===== config.mk =====
export PLATFORM = ihp-sg13g2
export DESIGN_NAME = chess_game_clock_flat
export DESIGN_NICKNAME = d
export VERILOG_FILES = /design/src/rtl/chess_game_clock_if.sv /design/src/rtl/chess_game_clock.sv /design/src/flat_wrapper.sv
export SDC_FILE = /design/constraint.sdc
export NUM_CORES = 1
export LEC_CHECK = 0
export ABC_AREA = 1
export BUFFER_PORTS_ARGS = -buffer_cell sg13g2_buf_2
export CORE_MARGIN = 30
export CORE_UTILIZATION = 45
export DETAILED_ROUTE_END_ITERATION = 10
export PLACE_DENSITY = 0.73
export SLEW_MARGIN = 20
export SYNTH_ARGS = -nofsm -noshare
export SYNTH_HDL_FRONTEND = slang
export SYNTH_SLANG_ARGS = --single-unit

===== constraint.sdc =====
create_clock -name clock -period 6.2 [get_ports clock]
set_input_delay 0.62 -clock clock [delete_from_list [all_inputs] [get_ports clock]]
set_output_delay 0.62 -clock clock [all_outputs]
set_load 0.01 [all_outputs]

===== src/rtl/chess_game_clock_if.sv =====
// Bundle between the move-logic block (master) and the chess clock (slave):
// game control inputs going in, seven-segment digits and timeout flags coming out.
interface chess_game_clock_if;
    logic       run;
    logic       halt;
    logic       player;
    logic [6:0] white_mins_seg;
    logic [6:0] white_tens_seg;
    logic [6:0] white_units_seg;
    logic [6:0] black_mins_seg;
    logic [6:0] black_tens_seg;
    logic [6:0] black_units_seg;
    logic       white_timeout;
    logic       black_timeout;

    modport master (
        output run, halt, player,
        input  white_mins_seg, white_tens_seg, white_units_seg,
        input  black_mins_seg, black_tens_seg, black_units_seg,
        input  white_timeout, black_timeout
    );

    modport slave (
        input  run, halt, player,
        output white_mins_seg, white_tens_seg, white_units_seg,
        output black_mins_seg, black_tens_seg, black_units_seg,
        output white_timeout, black_timeout
    );
endinterface


===== src/rtl/chess_game_clock.sv =====
// Two-player chess clock with Fischer increment. Counts the side-to-move's
// remaining seconds down at 1 s resolution, raises sticky timeout flags and
// drives registered active-low M:SS seven-segment digits for both sides.
module chess_game_clock #(
    parameter int CLOCK_FREQ    = 50_000_000,
    parameter int START_MINS    = 5,
    parameter int INCREMENT_SEC = 0
) (
    input  logic              clock,
    input  logic              reset,
    chess_game_clock_if.slave game
);

    localparam int             PW        = (CLOCK_FREQ > 1) ? $clog2(CLOCK_FREQ) : 1;
    localparam logic [PW-1:0]  PRE_MAX   = PW'(CLOCK_FREQ - 1);
    localparam logic [9:0]     MAX_SEC   = 10'd599;
    localparam logic [9:0]     START_SEC = 10'(START_MINS * 60);
    localparam logic [9:0]     INC_SEC   = 10'(INCREMENT_SEC);

    // Active-low 7-segment code, bit0 = a ... bit6 = g.
    function automatic logic [6:0] seg7(input logic [3:0] d);
        logic [6:0] s;
        case (d)
            4'd0:    s = 7'b1000000;
            4'd1:    s = 7'b1111001;
            4'd2:    s = 7'b0100100;
            4'd3:    s = 7'b0110000;
            4'd4:    s = 7'b0011001;
            4'd5:    s = 7'b0010010;
            4'd6:    s = 7'b0000010;
            4'd7:    s = 7'b1111000;
            4'd8:    s = 7'b0000000;
            4'd9:    s = 7'b0010000;
            default: s = 7'b1111111;
        endcase
        return s;
    endfunction

    // Adds the Fischer increment, clamping at 9:59.
    function automatic logic [9:0] add_inc_sat(input logic [9:0] s);
        logic [10:0] sum;
        sum = {1'b0, s} + {1'b0, INC_SEC};
        return (sum > {1'b0, MAX_SEC}) ? MAX_SEC : sum[9:0];
    endfunction

    // Seconds to {mins, tens, units} segment codes.
    function automatic logic [20:0] sec_to_segs(input logic [9:0] s);
        logic [9:0] rem;
        rem = s % 10'd60;
        return {seg7(4'(s / 10'd60)), seg7(4'(rem / 10'd10)), seg7(4'(rem % 10'd10))};
    endfunction

    logic [PW-1:0] pre_q, pre_d;
    logic [9:0]    white_sec_q, white_sec_d;
    logic [9:0]    black_sec_q, black_sec_d;
    logic          player_q, player_d;
    logic          white_to_q, white_to_d;
    logic          black_to_q, black_to_d;

    logic          active, move, tick, expire;
    logic [9:0]    run_sec, new_sec;

    logic [6:0]    white_mins_q, white_tens_q, white_units_q;
    logic [6:0]    black_mins_q, black_tens_q, black_units_q;
    logic [6:0]    white_mins_d, white_tens_d, white_units_d;
    logic [6:0]    black_mins_d, black_tens_d, black_units_d;

    // Prescaler, move detection, decrement-then-increment of the side that was on move.
    always_comb begin
        active      = game.run & ~game.halt & ~white_to_q & ~black_to_q;
        move        = active & (game.player != player_q);
        tick        = active & (pre_q == PRE_MAX);
        pre_d       = pre_q;
        player_d    = player_q;
        white_sec_d = white_sec_q;
        black_sec_d = black_sec_q;
        white_to_d  = white_to_q;
        black_to_d  = black_to_q;
        expire      = 1'b0;

        if (active) begin
            // A move restarts the second so the incoming side gets a full one.
            if (move || tick) begin
                pre_d = '0;
            end else begin
                pre_d = pre_q + 1'b1;
            end
            player_d = game.player;
        end

        // player_q names both the side whose clock is running and, on a move,
        // the side that just moved; both updates therefore land on the same count.
        run_sec = player_q ? white_sec_q : black_sec_q;
        new_sec = run_sec;
        if (tick && (run_sec != 10'd0)) begin
            new_sec = run_sec - 10'd1;
            expire  = (new_sec == 10'd0);
        end
        if (move && !expire) begin
            new_sec = add_inc_sat(new_sec);
        end

        if (player_q) begin
            white_sec_d = new_sec;
            white_to_d  = white_to_q | expire;
        end else begin
            black_sec_d = new_sec;
            black_to_d  = black_to_q | expire;
        end
    end

    // Display digits follow the current counts, shown one cycle later.
    always_comb begin
        {white_mins_d, white_tens_d, white_units_d} = sec_to_segs(white_sec_q);
        {black_mins_d, black_tens_d, black_units_d} = sec_to_segs(black_sec_q);
    end

    // Clock state registers.
    always_ff @(posedge clock) begin
        if (reset) begin
            pre_q       <= '0;
            white_sec_q <= START_SEC;
            black_sec_q <= START_SEC;
            player_q    <= 1'b1;
            white_to_q  <= 1'b0;
            black_to_q  <= 1'b0;
        end else begin
            pre_q       <= pre_d;
            white_sec_q <= white_sec_d;
            black_sec_q <= black_sec_d;
            player_q    <= player_d;
            white_to_q  <= white_to_d;
            black_to_q  <= black_to_d;
        end
    end

    // Registered segment outputs, showing the starting time out of reset.
    always_ff @(posedge clock) begin
        if (reset) begin
            white_mins_q  <= seg7(4'(START_MINS));
            white_tens_q  <= seg7(4'd0);
            white_units_q <= seg7(4'd0);
            black_mins_q  <= seg7(4'(START_MINS));
            black_tens_q  <= seg7(4'd0);
            black_units_q <= seg7(4'd0);
        end else begin
            white_mins_q  <= white_mins_d;
            white_tens_q  <= white_tens_d;
            white_units_q <= white_units_d;
            black_mins_q  <= black_mins_d;
            black_tens_q  <= black_tens_d;
            black_units_q <= black_units_d;
        end
    end

    assign game.white_mins_seg  = white_mins_q;
    assign game.white_tens_seg  = white_tens_q;
    assign game.white_units_seg = white_units_q;
    assign game.black_mins_seg  = black_mins_q;
    assign game.black_tens_seg  = black_tens_q;
    assign game.black_units_seg = black_units_q;
    assign game.white_timeout   = white_to_q;
    assign game.black_timeout   = black_to_q;

endmodule

===== src/flat_wrapper.sv =====
// flat-port wrapper written by rule: the top's interface ports become plain ports
module chess_game_clock_flat 
#(
    parameter int CLOCK_FREQ    = 50_000_000,
    parameter int START_MINS    = 5,
    parameter int INCREMENT_SEC = 0
)
  (clock, reset, game_run, game_halt, game_player, game_white_mins_seg, game_white_tens_seg, game_white_units_seg, game_black_mins_seg, game_black_tens_seg, game_black_units_seg, game_white_timeout, game_black_timeout);
  chess_game_clock_if game_i ();
  input  logic clock;
  input  logic reset;
  input wire logic [$bits(game_i.run)-1:0] game_run;
  input wire logic [$bits(game_i.halt)-1:0] game_halt;
  input wire logic [$bits(game_i.player)-1:0] game_player;
  output wire logic [$bits(game_i.white_mins_seg)-1:0] game_white_mins_seg;
  output wire logic [$bits(game_i.white_tens_seg)-1:0] game_white_tens_seg;
  output wire logic [$bits(game_i.white_units_seg)-1:0] game_white_units_seg;
  output wire logic [$bits(game_i.black_mins_seg)-1:0] game_black_mins_seg;
  output wire logic [$bits(game_i.black_tens_seg)-1:0] game_black_tens_seg;
  output wire logic [$bits(game_i.black_units_seg)-1:0] game_black_units_seg;
  output wire logic [$bits(game_i.white_timeout)-1:0] game_white_timeout;
  output wire logic [$bits(game_i.black_timeout)-1:0] game_black_timeout;
  assign game_i.run = game_run;
  assign game_i.halt = game_halt;
  assign game_i.player = game_player;
  assign game_white_mins_seg = game_i.white_mins_seg;
  assign game_white_tens_seg = game_i.white_tens_seg;
  assign game_white_units_seg = game_i.white_units_seg;
  assign game_black_mins_seg = game_i.black_mins_seg;
  assign game_black_tens_seg = game_i.black_tens_seg;
  assign game_black_units_seg = game_i.black_units_seg;
  assign game_white_timeout = game_i.white_timeout;
  assign game_black_timeout = game_i.black_timeout;
  chess_game_clock #(.CLOCK_FREQ(CLOCK_FREQ), .START_MINS(START_MINS), .INCREMENT_SEC(INCREMENT_SEC)) u_core (.clock(clock), .reset(reset), .game(game_i));
endmodule

===== ihp-sg13g2_excerpts/config.mk =====
# From ihp-sg13g2/config.mk (excerpt)
# The design's config.mk overrides what is set with ?=.
export DONT_USE_CELLS += \
sg13g2_lgcp_1 \
sg13g2_sighold \
sg13g2_slgcp_1 \
sg13g2_dfrbp_2
export MIN_ROUTING_LAYER    ?= Metal2
export MAX_ROUTING_LAYER    ?= Metal5

===== ihp-sg13g2_excerpts/tech.lef =====
# From ihp-sg13g2/lef/sg13g2_tech.lef (excerpt)
LAYER Metal1
  TYPE ROUTING ;
  DIRECTION HORIZONTAL ;
  PITCH 0.42 ;
  WIDTH 0.16 ;
END Metal1
LAYER Metal2
  TYPE ROUTING ;
  DIRECTION VERTICAL ;
  PITCH 0.48 ;
  WIDTH 0.20 ;
END Metal2
LAYER Metal3
  TYPE ROUTING ;
  DIRECTION HORIZONTAL ;
  PITCH 0.42 ;
  WIDTH 0.20 ;
END Metal3
LAYER Metal4
  TYPE ROUTING ;
  DIRECTION VERTICAL ;
  PITCH 0.48 ;
  WIDTH 0.20 ;
END Metal4
LAYER Metal5
  TYPE ROUTING ;
  DIRECTION HORIZONTAL ;
  PITCH 0.42 ;
  WIDTH 0.20 ;
END Metal5
# From ihp-sg13g2/lef/sg13g2_stdcell.lef (excerpt)
SITE CoreSite
  CLASS CORE ;
  SIZE 0.48 BY 3.78 ;
END CoreSite

===== ihp-sg13g2_excerpts/setRC.tcl =====
# From ihp-sg13g2/setRC.tcl (excerpt)
# kohm/um and pF/um, for estimates until the routed wires are extracted.
set_layer_rc -layer Metal2 -resistance 2.53519E-03 -capacitance 1.69121E-04
set_layer_rc -layer Metal3 -resistance 1.54329E-03 -capacitance 1.82832E-04
set_layer_rc -layer Metal4 -resistance 6.31424E-04 -capacitance 1.66454E-04
set_layer_rc -layer Metal5 -resistance 6.84051E-04 -capacitance 8.57431E-05
set_wire_rc -signal -resistance 2.07259E-03 -capacitance 1.73072E-04
set_wire_rc -clock -resistance 2.48603E-03 -capacitance 1.44812E-04

===== ihp-sg13g2_excerpts/cells.lib =====
/* Excerpt of the cell library that the flow read, with its values unchanged. Cells: for some kinds
   of gate, the type with the most total area after synthesis of run 1. It also covers part of the
   worst setup path after synthesis of run 1. Some of that path's arcs have their delay table, in
   full. Other cells, attributes and tables are omitted. */
/* ihp-sg13g2/lib/sg13g2_stdcell_typ_1p20V_25C.lib */
library (sg13g2_stdcell_typ_1p20V_25C) {
  delay_model : table_lookup;
  capacitive_load_unit (1,pf);
  leakage_power_unit : "1pW";
  time_unit : "1ns";
  voltage_unit : "1V";
  nom_temperature : 25;
  nom_voltage : 1.2;
  operating_conditions (sg13g2_stdcell_typ_1p20V_25C) {
    process : 1;
    temperature : 25;
    voltage : 1.2;
  }
  lu_table_template (TIMING_DELAY_7x7ds1) {
    variable_1 : input_net_transition;
    variable_2 : total_output_net_capacitance;
  }
  cell (sg13g2_a21oi_1) {
    area : 9.072;
    cell_leakage_power : 114.477;
    pin (Y) {
      direction : "output";
      function : "!((A1*A2)+B1)";
      max_capacitance : 0.3;
    }
    pin (A1) {
      direction : "input";
      capacitance : 0.00301392;
    }
    pin (A2) {
      direction : "input";
      capacitance : 0.00304949;
    }
    pin (B1) {
      direction : "input";
      capacitance : 0.00287829;
    }
  }
  cell (sg13g2_dfrbpq_1) {
    area : 48.9888;
    cell_leakage_power : 510.516;
    pin (Q) {
      direction : "output";
      function : "IQ";
      max_capacitance : 0.3;
    }
    pin (CLK) {
      direction : "input";
      capacitance : 0.00276968;
    }
    pin (D) {
      direction : "input";
      capacitance : 0.00141962;
    }
    pin (RESET_B) {
      direction : "input";
      capacitance : 0.00508666;
    }
    ff (IQ,IQN) {
      clear : "RESET_B'";
      clocked_on : "CLK";
      next_state : "D";
    }
  }
  cell (sg13g2_inv_1) {
    area : 5.4432;
    cell_leakage_power : 63.0032;
    pin (Y) {
      direction : "output";
      function : "!(A)";
      max_capacitance : 0.3;
    }
    pin (A) {
      direction : "input";
      capacitance : 0.00286745;
    }
  }
  cell (sg13g2_nand2_1) {
    area : 7.2576;
    cell_leakage_power : 81.2456;
    pin (Y) {
      direction : "output";
      function : "!(A*B)";
      max_capacitance : 0.3;
    }
    pin (A) {
      direction : "input";
      capacitance : 0.00288593;
    }
    pin (B) {
      direction : "input";
      capacitance : 0.00297812;
    }
  }
  cell (sg13g2_nand2_2) {
    area : 10.8864;
    pin (Y) {
      direction : "output";
      function : "!(A*B)";
      max_capacitance : 0.6;
      timing () {
        related_pin : "A";
        timing_sense : negative_unate;
        timing_type : combinational;
        cell_rise (TIMING_DELAY_7x7ds1) {
          index_1 ("0.0186, 0.0966, 0.174, 0.3294, 0.6408, 1.263, 2.5074");
          index_2 ("0.001, 0.0468, 0.078, 0.1296, 0.216, 0.36, 0.6");
          values ( \
            "0.0204448, 0.0866931, 0.130066, 0.201709, 0.321519, 0.521535, 0.854174", \
            "0.0389719, 0.129352, 0.17423, 0.246253, 0.366263, 0.566894, 0.898911", \
            "0.0479238, 0.162963, 0.213153, 0.287989, 0.408361, 0.608127, 0.94122", \
            "0.0586559, 0.215349, 0.278572, 0.365618, 0.493871, 0.696396, 1.0294", \
            "0.0700427, 0.290943, 0.376267, 0.490198, 0.644725, 0.866484, 1.20814", \
            "0.0791267, 0.387389, 0.510154, 0.665455, 0.870482, 1.14542, 1.53377", \
            "0.0791996, 0.503868, 0.678895, 0.90381, 1.19155, 1.56492, 2.05927" \
          );
        }
      }
    }
    pin (A) {
      direction : "input";
      capacitance : 0.00559162;
    }
    pin (B) {
      direction : "input";
      capacitance : 0.00571313;
    }
  }
  cell (sg13g2_nor2_1) {
    area : 7.2576;
    cell_leakage_power : 82.9235;
    pin (Y) {
      direction : "output";
      function : "!(A+B)";
      max_capacitance : 0.3;
    }
    pin (A) {
      direction : "input";
      capacitance : 0.00304068;
    }
    pin (B) {
      direction : "input";
      capacitance : 0.00291906;
    }
  }
  cell (sg13g2_o21ai_1) {
    area : 9.072;
    pin (Y) {
      direction : "output";
      function : "!((A1+A2)*B1)";
      max_capacitance : 0.3;
      timing () {
        related_pin : "A2";
        timing_sense : negative_unate;
        timing_type : combinational;
        cell_rise (TIMING_DELAY_7x7ds1) {
          index_1 ("0.0186, 0.0966, 0.174, 0.3294, 0.6408, 1.263, 2.5074");
          index_2 ("0.001, 0.0234, 0.039, 0.0648, 0.108, 0.18, 0.3");
          values ( \
            "0.0584838, 0.216364, 0.323736, 0.501108, 0.797254, 1.29094, 2.11355", \
            "0.0878974, 0.251992, 0.359716, 0.537206, 0.834034, 1.32767, 2.1505", \
            "0.108542, 0.286795, 0.394957, 0.572486, 0.869307, 1.3633, 2.186", \
            "0.138326, 0.351492, 0.466028, 0.646014, 0.942668, 1.43697, 2.25916", \
            "0.182284, 0.454787, 0.590403, 0.787454, 1.09313, 1.58775, 2.4096", \
            "0.246029, 0.602823, 0.773941, 1.01491, 1.36082, 1.8818, 2.7062", \
            "0.341258, 0.812032, 1.03885, 1.34698, 1.78162, 2.39048, 3.28783" \
          );
        }
      }
    }
    pin (A1) {
      direction : "input";
      capacitance : 0.00337155;
    }
    pin (A2) {
      direction : "input";
      capacitance : 0.0033406;
    }
    pin (B1) {
      direction : "input";
      capacitance : 0.00320963;
    }
  }
}

# --- Cells and area after synthesis of run 1, for the excerpt's cell types ---
synth_cell_usage:
  columns: ["cell_type", "n", "total_area_um2"]
  rows:
  - ["dfrbpq_1", 89, 4360.0]
  - ["nand2_1", 113, 820.1]
  - ["a21oi_1", 64, 580.6]
  - ["inv_1", 106, 577.0]
  - ["nor2_1", 77, 558.8]
  - ["o21ai_1", 53, 480.8]
  - ["nand2_2", 37, 402.8]
  - ["other types (24)", 208, 2070.0]
  - ["all cells", 747, 9850.2]

# --- Cell delays on the worst setup path before layout of run 1 ---
# No wires, ideal clock.
synth_launch:
  kind: "register to register"
  launch_clk_at_ns: 0.0000
synth_arcs:
  columns: ["cell_type", "pins", "edges", "input_slew_ns", "fanout", "load_pF", "arc_delay_ns"]
  rows:
  - ["dfrbpq_1", "CLK->Q", "rise->rise", 0.0000, 6, 0.0182, 0.1973]
  - ["nand4_1", "D->Y", "rise->fall", 0.0832, 4, 0.0140, 0.2094]
  - ["nand2_2", "A->Y", "fall->rise", 0.1906, 2, 0.0089, 0.0696]
  - ["nand2_2", "B->Y", "rise->fall", 0.0579, 6, 0.0231, 0.0968]
  - ["nand2_2", "A->Y", "fall->rise", 0.0847, 5, 0.0210, 0.0740]
  - ["nand2_2", "A->Y", "rise->fall", 0.0630, 2, 0.0083, 0.0576]
  - ["nor2_2", "B->Y", "fall->rise", 0.0447, 2, 0.0060, 0.0542]
  - ["nand3_1", "C->Y", "rise->fall", 0.0474, 4, 0.0141, 0.1471]
  - ["nand2_2", "A->Y", "fall->rise", 0.1458, 5, 0.0182, 0.0845]
  - ["nand2_2", "A->Y", "rise->fall", 0.0688, 2, 0.0073, 0.0569]
  - ["xnor2_1", "B->Y", "fall->rise", 0.0430, 3, 0.0112, 0.1180]
  - ["nand2_2", "B->Y", "rise->fall", 0.1278, 2, 0.0083, 0.0820]
  - ["(+9 left out)", null, null, null, null, null, null]
  - ["nand3_1", "B->Y", "fall->rise", 0.0448, 1, 0.0057, 0.0532]
  - ["nand2b_2", "B->Y", "rise->fall", 0.0494, 1, 0.0055, 0.0466]
  - ["nand2_2", "A->Y", "fall->rise", 0.0351, 4, 0.0145, 0.0454]
  - ["nand2_2", "A->Y", "rise->fall", 0.0461, 4, 0.0140, 0.0658]
  - ["nand2_2", "A->Y", "fall->rise", 0.0575, 2, 0.0058, 0.0380]
  - ["nand3_1", "A->Y", "rise->fall", 0.0312, 4, 0.0108, 0.1082]
  - ["nand2b_1", "A_N->Y", "fall->fall", 0.1125, 1, 0.0055, 0.1183]
  - ["nand2_2", "B->Y", "fall->rise", 0.0501, 4, 0.0180, 0.0616]
  - ["inv_2", "A->Y", "rise->fall", 0.0600, 2, 0.0060, 0.0339]
  - ["o21ai_1", "A2->Y", "fall->rise", 0.0226, 2, 0.0059, 0.0948]
  - ["nand2_1", "A->Y", "rise->fall", 0.0964, 1, 0.0028, 0.0621]
  - ["nor2_1", "B->Y", "fall->rise", 0.0435, 1, 0.0014, 0.0452]
synth_path_end:
  t_arrival_ns: 2.6382
  t_required_ns: 6.0791
  setup_slack_ns: 3.4410

==> metrics, run 1 <==
GRT Total Usage=5.277%; Netlist Area Pre-Place=just under 10000 sq um; Worst-Margin Slew=521.8 ps; sequential area share after synthesis=between 40 and 50%; number of global-route vias before repair=just under 5000; area delta synth->final=19.10%; Inst Count DP=886; Main synth FF type=dfrbpq_1; setup_tns=0 ps; Placed Area=roughly 11000 sq um; initial antenna violation count=0; antenna-violating nets left=0; crit-path most repeated cell=nand2_2; mux share of post-synthesis cell area=less than 1%; antenna diode count=0; total gr overflow=0; initial cell density of the core=45.34%; cells after synthesis=747; r2r startpoint=u_core.white_sec_q[7]$_SDFFE_PP0P_; post-synthesis simple-gate area fraction=32.40%; share of cells above drive strength 1=13.85%; CTS tree=done; Clk pwr share=28.3%; max incr delay on CP=240 ps; Rel. slew slack=79.19%; CP Capture Type=flop; drt total wl=approximately 17000 microns; DR pass1 iterations=5; Non-Filler Instances=910; via count=4835; WL/cell=18.35 microns; Setup-failing EPs final=0; Die Wd=roughly 210 microns; Clock Path Buffers=2; HP Start=u_core.pre_q[16]$_SDFFE_PP0P_; CP arrival=3420 ps; WHS Endpoint=u_core.pre_q[16]$_SDFFE_PP0P_; Multi-input gate area=4672 sq um; setup bufs post-CTS=0; XOR/XNOR share of the synthesized area=2.210%; final-stage net count=910; Compound-Gate Fraction of Synth Area=12.63%; fill count=about 1300; Pleak=674.2 nW; Clock Latency Late Sink=310 ps; n_taps=0; maxcap violations=0; Critical Path Start Type=flop; yosys warns=1; Period Utilization, post-route=52.19%; Die Span Y=about 210 microns; R2R depth=32; power per cell area=171.7 nW/um^2; CTS resizes=0; Worst EP required=approximately 6400 ps; port bufs=48; slowest CP cell=dfrbpq_1; fmax=0.3090 GHz; RSZ-0062 raised after global routing=no; Worst Skew=15.60 ps; largest family of logic cells by synthesized area=simple AND/OR/NAND/NOR gates; Mean Syn Cell Area=13.19 sq um; P_int=1.476 mW; Ports=approximately 50; HPWL after DPL=13470 microns; critical path type=reg -> reg; register share of total power=44.9%; Net Sw Power=0.5377 mW; final hold viol count=0; DRC Markers=0; min cycle time layout=about 3200 ps; Sw Ratio=around a quarter; Combinational Power Share=26.9%; CTS Buf Count=17; DR vias/cell=5.313; Final GP Congestion=0.4943; #FFs+latches synth=89; CP max FO=6; die area=about 43000 sq um; hold buffer count at CTS=0; most frequent cells in the layout=inv_1, nand2_1, dfrbpq_1, tiehi, nor2_1; maximum vdd drop=roughly 3.7 mV; total power=2.014 mW; clk root buf=buf_8; FF+latch area=4360 sq um; Distinct cells, synth=31; Slew Limit Fails=0; Hold WC Path Type=reg -> reg; fin area=roughly 12000 sq um; first-pass GRT wire length=27000 microns; drt first-iter violations=around 270; clock sink total=89; Core Region=21720 sq um; H-Tree Depth=4; r2r endpoint=u_core.game.white_units_seg[5]$_SDFF_PP0_; failing checks=max-fanout violations; hold depth=2; Clock transition at path regs=30 ps; status=finished with violations; Rows=39; largest net degree at the start of global routing=17; setup slack, reg-to-reg=approximately 3000 ps; max-fanout violation count=1
worst max-delay path: cells and delay by family (launching register included):
family                    cells  cell delay, ps
xor gates and xnor gates      1             140
and+or+nand+nor              29            2620
DFF                           1             240
AOI/OAI and AO/OA             1             110
buffers and inverters         1              40
final cells by class:
class                      count  share of cell area (%)
sequential                    89                   37.16
clock inverter                 7                  0.3248
inverter                     116                   5.537
timing repair buffer          73                   5.258
clock buffer                  17                   6.387
tie                           89                   5.506
multi-input combinational    519                   39.82
synth_stat cells (3+ instances only):
cell type	instances	area share [%]
a21oi_1	64	5.9
a21oi_2	4	0.59
a221oi_1	4	0.59
a22oi_1	5	0.55
and2_1	6	0.55
and3_1	3	0.39
buf_1	21	1.5
dfrbpq_1	89	44
inv_1	106	5.9
inv_2	10	0.74
nand2_1	113	8.3
nand2_2	37	4.1
nand2b_1	13	1.2
nand3_1	58	5.3
nand4_1	14	1.5
nor2_1	77	5.7
nor2_2	5	0.55
nor2b_1	11	1.0
nor3_1	21	1.9
nor3_2	3	0.50
nor4_1	5	0.55
o21ai_1	53	4.9
xnor2_1	12	1.8
xor2_1	3	0.44
sequential cells by signal, indices dropped and copies added (netlist names):
signal                       flops
u_core.game.black_timeout        1
u_core.game.black_tens_seg       6
u_core.game.white_units_seg      7
u_core.black_sec_q              10
u_core.game.white_mins_seg       7
u_core.pre_q                    26
u_core.game.black_units_seg      7
u_core.game.black_mins_seg       7
u_core.white_sec_q              10
u_core.game.white_tens_seg       6
u_core.player_q                  1
u_core.game.white_timeout        1
power by group through the flow:
stage	logic (mW)	clock network, mW	registers (mW)
after floorplan	0.392	0	0.924
after global placement	0.534	0	0.909
after detailed placement	0.541	0	0.910
after CTS	0.543	0.583	0.904
after global routing	0.609	0.603	0.908
final	0.541	0.570	0.903
through the flow:
stage / hold slack [ps] / setup WS (ps) / utilization, %
2_1_floorplan: 283.3 / 3441 / -
3_3_place_gp: 295.5 / 3038 / 50.38
3_5_place_dp: 300.5 / 2990 / 50.38
4_1_cts: 309.6 / 2966 / 54.00
5_1_grt: 324.7 / 2587 / 54.00
6_report: 303.8 / 2964 / 54.00
per-layer routing:
metal | global-route usage, % | routed length [microns] | up-vias
Metal5 | 0 | 54 | -
Metal4 | 0.02056 | 591 | 4
Metal3 | 8.111 | 6747 | 88
Metal2 | 13.56 | 9309 | 2020
Metal1 | - | - | 2723
cells by family (layout without fill, tap and decap cells):
family                 Yosys count  in the layout
flip-flops                      89             89
buffers and inverters          138            213
other                            1             89
AND/OR/NAND/NOR                372            372
AO/OA/AOI/OAI                  131            131
XOR/XNOR                        15             15
multiplexers                     1              1
worst max-delay path by stage:
stage                                       startpoint                                   endpoint  depth (start not counted)
finish              u_core.white_sec_q[7]$_SDFFE_PP0P_  u_core.game.white_units_seg[5]$_SDFF_PP0_                         32
CTS                 u_core.white_sec_q[7]$_SDFFE_PP0P_  u_core.game.white_units_seg[5]$_SDFF_PP0_                         31
global route        u_core.white_sec_q[8]$_SDFFE_PP1P_  u_core.game.white_units_seg[5]$_SDFF_PP0_                         32
global placement    u_core.white_sec_q[7]$_SDFFE_PP0P_  u_core.game.white_units_seg[5]$_SDFF_PP0_                         32
floorplan           u_core.white_sec_q[8]$_SDFFE_PP1P_  u_core.game.white_units_seg[5]$_SDFF_PP0_                         32
detailed placement  u_core.white_sec_q[7]$_SDFFE_PP0P_  u_core.game.white_units_seg[5]$_SDFF_PP0_                         31
Note: power is estimated with default switching activity, not from simulation.
==> run 2: changes to the inputs <==
- PLACE_DENSITY: 0.73 -> 0.76
- clock period: 6.2 -> 2.9 ns (I/O delays scaled with it)
==> run 2 against run 1 <==
The flow finishes with violations (max-fanout violations, negative setup slack). Setup slack worse by 3100 ps. Final cell count up 6.9%. Clock skew down 5.2 ps. Non-clock buffer count up 63. Critical endpoint is now u_core.game.black_units_seg[4]$_SDFF_PP0_. Largest cell class unchanged.
==> metrics, run 2 (synthesized netlist as in run 1, its figures left out) <==
hold buffer count at CTS=0 (unchanged); min cycle time layout=2996 ps (-240.1 ps); max incr delay on CP=200 ps (-40 ps); number of global-route vias before repair=4899 (+1.9%); slowest CP cell=dfrbpq_2; final hold viol count=0 (unchanged); Rows=39 (unchanged); largest registers=u_core.pre_q: 26 flops, u_core.black_sec_q: 10 flops, u_core.white_sec_q: 10 flops; Worst-Margin Slew=459.2 ps (-62.68 ps); Clock transition at path regs=30 ps (about the same); Worst Skew=10.45 ps (-5.150 ps); area delta synth->final=25.11%; DRC Markers=0 (unchanged); Inst Count DP=899 (+1.5%); Clock Latency Late Sink=300 ps (about the same); DR pass1 iterations=5 (unchanged); initial cell density of the core=45.34% (unchanged); via count=5152 (+6.6%); Biggest register=u_core.pre_q; Ports=49 (unchanged); Pleak=644.8 nW (-4.4%); largest net degree at the start of global routing=17 (unchanged); Critical Path Start Type=flop; die area=43240 sq um (unchanged); first-pass GRT wire length=27230 microns (+0.85%); Rel. slew slack=81.69% (+2.5 points); fill count=1246 (-2.3%); Die Span Y=208.0 microns (unchanged); Final WS setup=-95.98 ps (-3060 ps); final-stage net count=973 (+6.9%); maxcap violations=0 (unchanged); GR Util Metal4=0.1542% (+0.13 points); GR Layer Usage Metal3=8.167% (+0.056 points); Final GP Congestion=0.4953 (+0.20%); port bufs=48 (unchanged); most frequent cells in the layout=inv_1, nand2_1, tiehi; clock sink total=89 (unchanged); drt first-iter violations=345 (+26%); max-fanout violation count=1 (unchanged); H-Tree Depth=4 (unchanged); Worst EP required=3080 ps (-3310 ps); HPWL after DPL=13290 microns (-1.4%); antenna diode count=0 (unchanged); RSZ-0062 raised after global routing=yes; Hold WC Path Type=in -> reg; drt total wl=17760 microns (+6.3%); maximum vdd drop=13.38 mV (+260%); commonest non-fill, non-tap cell in the layout=inv_1; critical path type=reg -> reg; WL/cell=18.25 microns (-0.57%); Largest register FFs=26 (unchanged); CP max FO=5 (-1); antenna-violating nets left=0 (unchanged); Metal2 Use GR=13.54% (-0.021 points); DR vias/cell=5.295 (-0.34%); gr busiest metal=Metal2; initial antenna violation count=0 (unchanged); Non-Filler Instances=973 (+6.9%); Clock Path Buffers=2 (unchanged); Slew Limit Fails=0 (unchanged); total gr overflow=0 (unchanged); power per cell area=369.0 nW/um^2 (+110%); status=finished with violations; failing checks=max-fanout violations, negative setup slack; GRT Total Usage=5.318% (+0.041 points); fmax=0.3338 GHz (+8.0%); CTS tree=done; share of cells above drive strength 1=16.96% (+3.1 points); Die Wd=208.0 microns (unchanged); Period Utilization, post-route=103.3% (+51 points); CP Capture Type=flop; clk root buf=buf_8; CTS Buf Count=17 (unchanged); CP arrival=3170 ps (-250 ps); n_taps=0 (unchanged); Core Region=21720 sq um (unchanged); crit-path most repeated cell=nand2_2; Setup-failing EPs final=8 (+8); total power=4.547 mW (+130%)
==> run 2: changes by cell type in the layout (fill, tap and decap cells not counted), sizes merged <==
cell | before | now
buf | 90 | 153
==> run 2: worst paths after layout <==
kind / start / cells past startpoint / to / slack [ps]
worst max-delay path: u_core.black_sec_q[6]$_SDFFE_PP0N_ / 29 / u_core.game.black_units_seg[4]$_SDFF_PP0_ / -100
worst min-delay path: game_player / 3 / u_core.player_q$_SDFFE_PP1P_ / 220
worst max register to register: u_core.black_sec_q[6]$_SDFFE_PP0N_ / 29 / u_core.game.black_units_seg[4]$_SDFF_PP0_ / -100
worst min register to register: u_core.pre_q[16]$_SDFFE_PP0P_ / 2 / u_core.pre_q[16]$_SDFFE_PP0P_ / 310
==> run 2: metal layers <==
layer | share of wire [%] | wire length (microns)
Metal2 | 56 | 10010
Metal3 | 40 | 7038
Metal4 | 4.0 | 706
Metal5 | 0 | 0
==> run 2: area by class of cell <==
type | instances | area (sq um) | area share (%)
clock buffer | 17 | 749.3 | 6.081
clock inverter | 7 | 38.10 | 0.3092
inverter | 116 | 662.3 | 5.374
multi-input combinational | 519 | 4777 | 38.77
sequential | 89 | 4371 | 35.47
tie | 89 | 645.9 | 5.241
timing repair buffer | 136 | 1080 | 8.760
==> run 2: critical path, delay by kind of cell (launching register included) <==
kind | cells | cell delay (ps)
and+or+nand+nor | 24 | 2200
DFF | 1 | 200
AOI/OAI and AO/OA | 2 | 190
buffers and inverters | 3 | 280
==> run 2: power breakdown <==
part	total (mW)	switching (mW)	internal, mW
combinational	1.40	0.840	0.559
clock	1.22	0.383	0.833
sequential	1.93	0.0351	1.90
==> run 2: per-stage QoR <==
stage	hold slack [ps]	setup WS [ps]	cell area (sq um)	utilization (%)	setup TNS, ps
3_3_place_gp	295.9	-19.34	11040	50.82	-35.61
6_report	217.3	-95.98	12320	56.73	-545.3
5_1_grt	221.2	-334.5	12320	56.73	-4338
2_1_floorplan	283.3	141.0	10490	-	0
3_5_place_dp	302.5	-130.5	11040	50.82	-724.5
4_1_cts	212.7	9.347	11920	54.86	0
==> run 2: what timing repair did <==
action | CTS | global route
gates resized for setup | 4 | 35
pin swaps | 5 | 39
setup buffers | 11 | 39
setup endpoints to repair | 8 | 23
==> run 3: changes to the inputs <==
- BUFFER_PORTS_ARGS: -buffer_cell sg13g2_buf_2 -> unset
- DONT_BUFFER_PORTS: unset -> 1
- PLACE_DENSITY: 0.76 -> 0.7
- SLEW_MARGIN: 20 -> 0
- clock period: 2.9 -> 3.9 ns (I/O delays scaled with it)
==> run 3 against run 2 <==
The run ends with max-fanout violations unresolved. Clock-buffer cell count did not move. Register-to-register slack improved by 780 ps. Via count fell by 8.8%. Non-clock buffer count fell by 118. Critical endpoint is now u_core.game.white_units_seg[5]$_SDFF_PP0_. Design area fell by 8.7%. Flip-flop and latch count did not move. First-iteration DRC count fell by 27%. Fmax fell by 6.9%. Sequential power fell by 23%.
==> metrics, run 3 (synthesized netlist as in run 1, its figures left out) <==
CP Capture Type=flop; hold buffer count at CTS=0 (unchanged); most frequent cells in the layout=inv_1, nand2_1, dfrbpq_1, tiehi, nor2_1; Final WS setup=680.3 ps (+776.3 ps); Worst EP required=4080 ps (+1000 ps); Clock Path Buffers=2 (unchanged); Setup WS pre-CTS=696.5 ps (+827.1 ps); share of cells above drive strength 1=9.123% (-7.8 points); CP arrival=3400 ps (+230 ps); GRT Total Usage=5.066% (-0.25 points); CTS tree=done; initial antenna violation count=0 (unchanged); area delta synth->final=14.17%; hold depth=1 (-2); family with the most delay on the worst path=simple AND/OR/NAND/NOR gates; min cycle time layout=3220 ps (+223.7 ps); Period Utilization, post-route=82.56% (-21 points); Crit path buffers/inverters=1 (-2); Pleak=697.1 nW (+8.1%); Rel. slew slack=79.25% (-2.4 points); Final GP Congestion=0.4852 (-2.0%); setup_tns=0 ps (+545.3 ps); maxcap violations=0 (unchanged); final hold viol count=0 (unchanged); antenna diode count=0 (unchanged); WL/cell=18.82 microns (+3.1%); Clock Latency Late Sink=300 ps (about the same); H-Tree Depth=4 (unchanged); Clock transition at path regs=30 ps (about the same); Largest register FFs=26 (unchanged); antenna-violating nets left=0 (unchanged); die area=43240 sq um (unchanged); drt total wl=16090 microns (-9.4%); Biggest register=u_core.pre_q; critical path type=reg -> reg; total power=3.115 mW (-31%); Die Wd=208.0 microns (unchanged); clock sink total=89 (unchanged); number of global-route vias before repair=4528 (-7.6%); Rows=39 (unchanged); status=finished with violations; CTS resizes=0 (-4); crit-path most repeated cell=nand2_2; fin area=11250 sq um (-8.7%); maximum vdd drop=6.476 mV (-52%); Inst Count DP=831 (-7.6%); Ports=49 (unchanged); largest registers=u_core.pre_q: 26 flops, u_core.black_sec_q: 10 flops, u_core.white_sec_q: 10 flops; first-pass GRT wire length=25780 microns (-5.3%); slowest CP cell=dfrbpq_1; final design utilization=51.77% (-5.0 points); Worst-Margin Slew=520.3 ps (+61.18 ps); largest net degree at the start of global routing=50 (+33); RSZ-0062 raised after global routing=no; final-stage net count=855 (-12%); DR pass1 iterations=4 (-1); failing checks=max-fanout violations; worst hold margin=160.5 ps (-56.81 ps); Critical Path Start Type=flop; fmax=0.3106 GHz (-6.9%); clk root buf=buf_8; CTS Buf Count=17 (unchanged); DR vias/cell=5.497 (+3.8%); setup bufs post-CTS=0 (-11); via count=4700 (-8.8%); Die Span Y=208.0 microns (unchanged); Placed Area=10460 sq um (-5.3%); total gr overflow=0 (unchanged); Slew Limit Fails=0 (unchanged); critical path depth in cells=32 (+10%); max-fanout violation count=1 (unchanged); Hold WC Path Type=in -> reg; Setup-failing EPs final=0 (-8); max incr delay on CP=240 ps (+40 ps); initial cell density of the core=45.34% (unchanged); R2R depth=32 (+10%); HPWL after DPL=12760 microns (-4.0%); drt first-iter violations=251 (-27%); DRC Markers=0 (unchanged); Core Region=21720 sq um (unchanged); port bufs=0 (-100%); Worst Skew=4.795 ps (-5.651 ps); n_taps=0 (unchanged); Non-Filler Instances=855 (-12%); power per cell area=277.0 nW/um^2 (-25%); CP max FO=6 (+1)
[run 3: cell count changes in the layout (fill, tap and decap cells not counted), sizes merged]
| cell | previous run | this run |
|---|---|---|
| buf | 153 | 35 |
[run 3: final cells by class]
type	instances	area, sq um
fillers	1304	10480
multi-input cells	519	4672
flip-flops and latches	89	4360
clock buffers	17	749.3
inverters	116	649.6
tie cells	89	645.9
repair buffers	18	130.6
clock inverters	7	38.10
[run 3: power breakdown]
group / total (mW) / internal, mW / switching (mW)
sequential: 1.48 / 1.41 / 0.0687
clock: 0.904 / 0.619 / 0.284
combinational: 0.733 / 0.259 / 0.474
[run 3: path summary, 6_finish.rpt]
kind,slack (ps),from,end
setup / recovery,680,u_core.white_sec_q[7]$_SDFFE_PP0P_,u_core.game.white_units_seg[5]$_SDFF_PP0_
hold / removal,160,reset,u_core.game.white_tens_seg[4]$_SDFF_PP0_
setup reg to reg,680,u_core.white_sec_q[7]$_SDFFE_PP0P_,u_core.game.white_units_seg[5]$_SDFF_PP0_
hold reg to reg,300,u_core.pre_q[16]$_SDFFE_PP0P_,u_core.pre_q[16]$_SDFFE_PP0P_
[run 3: layer usage]
layer / wire length (microns) / track usage [%] / up-vias
Metal1: - / - / 2613
Metal2: 9211 / 13.41 / 2025
Metal4: 420 / 0 / 0
Metal5: 0 / 0 / -
Metal3: 6456 / 7.489 / 62
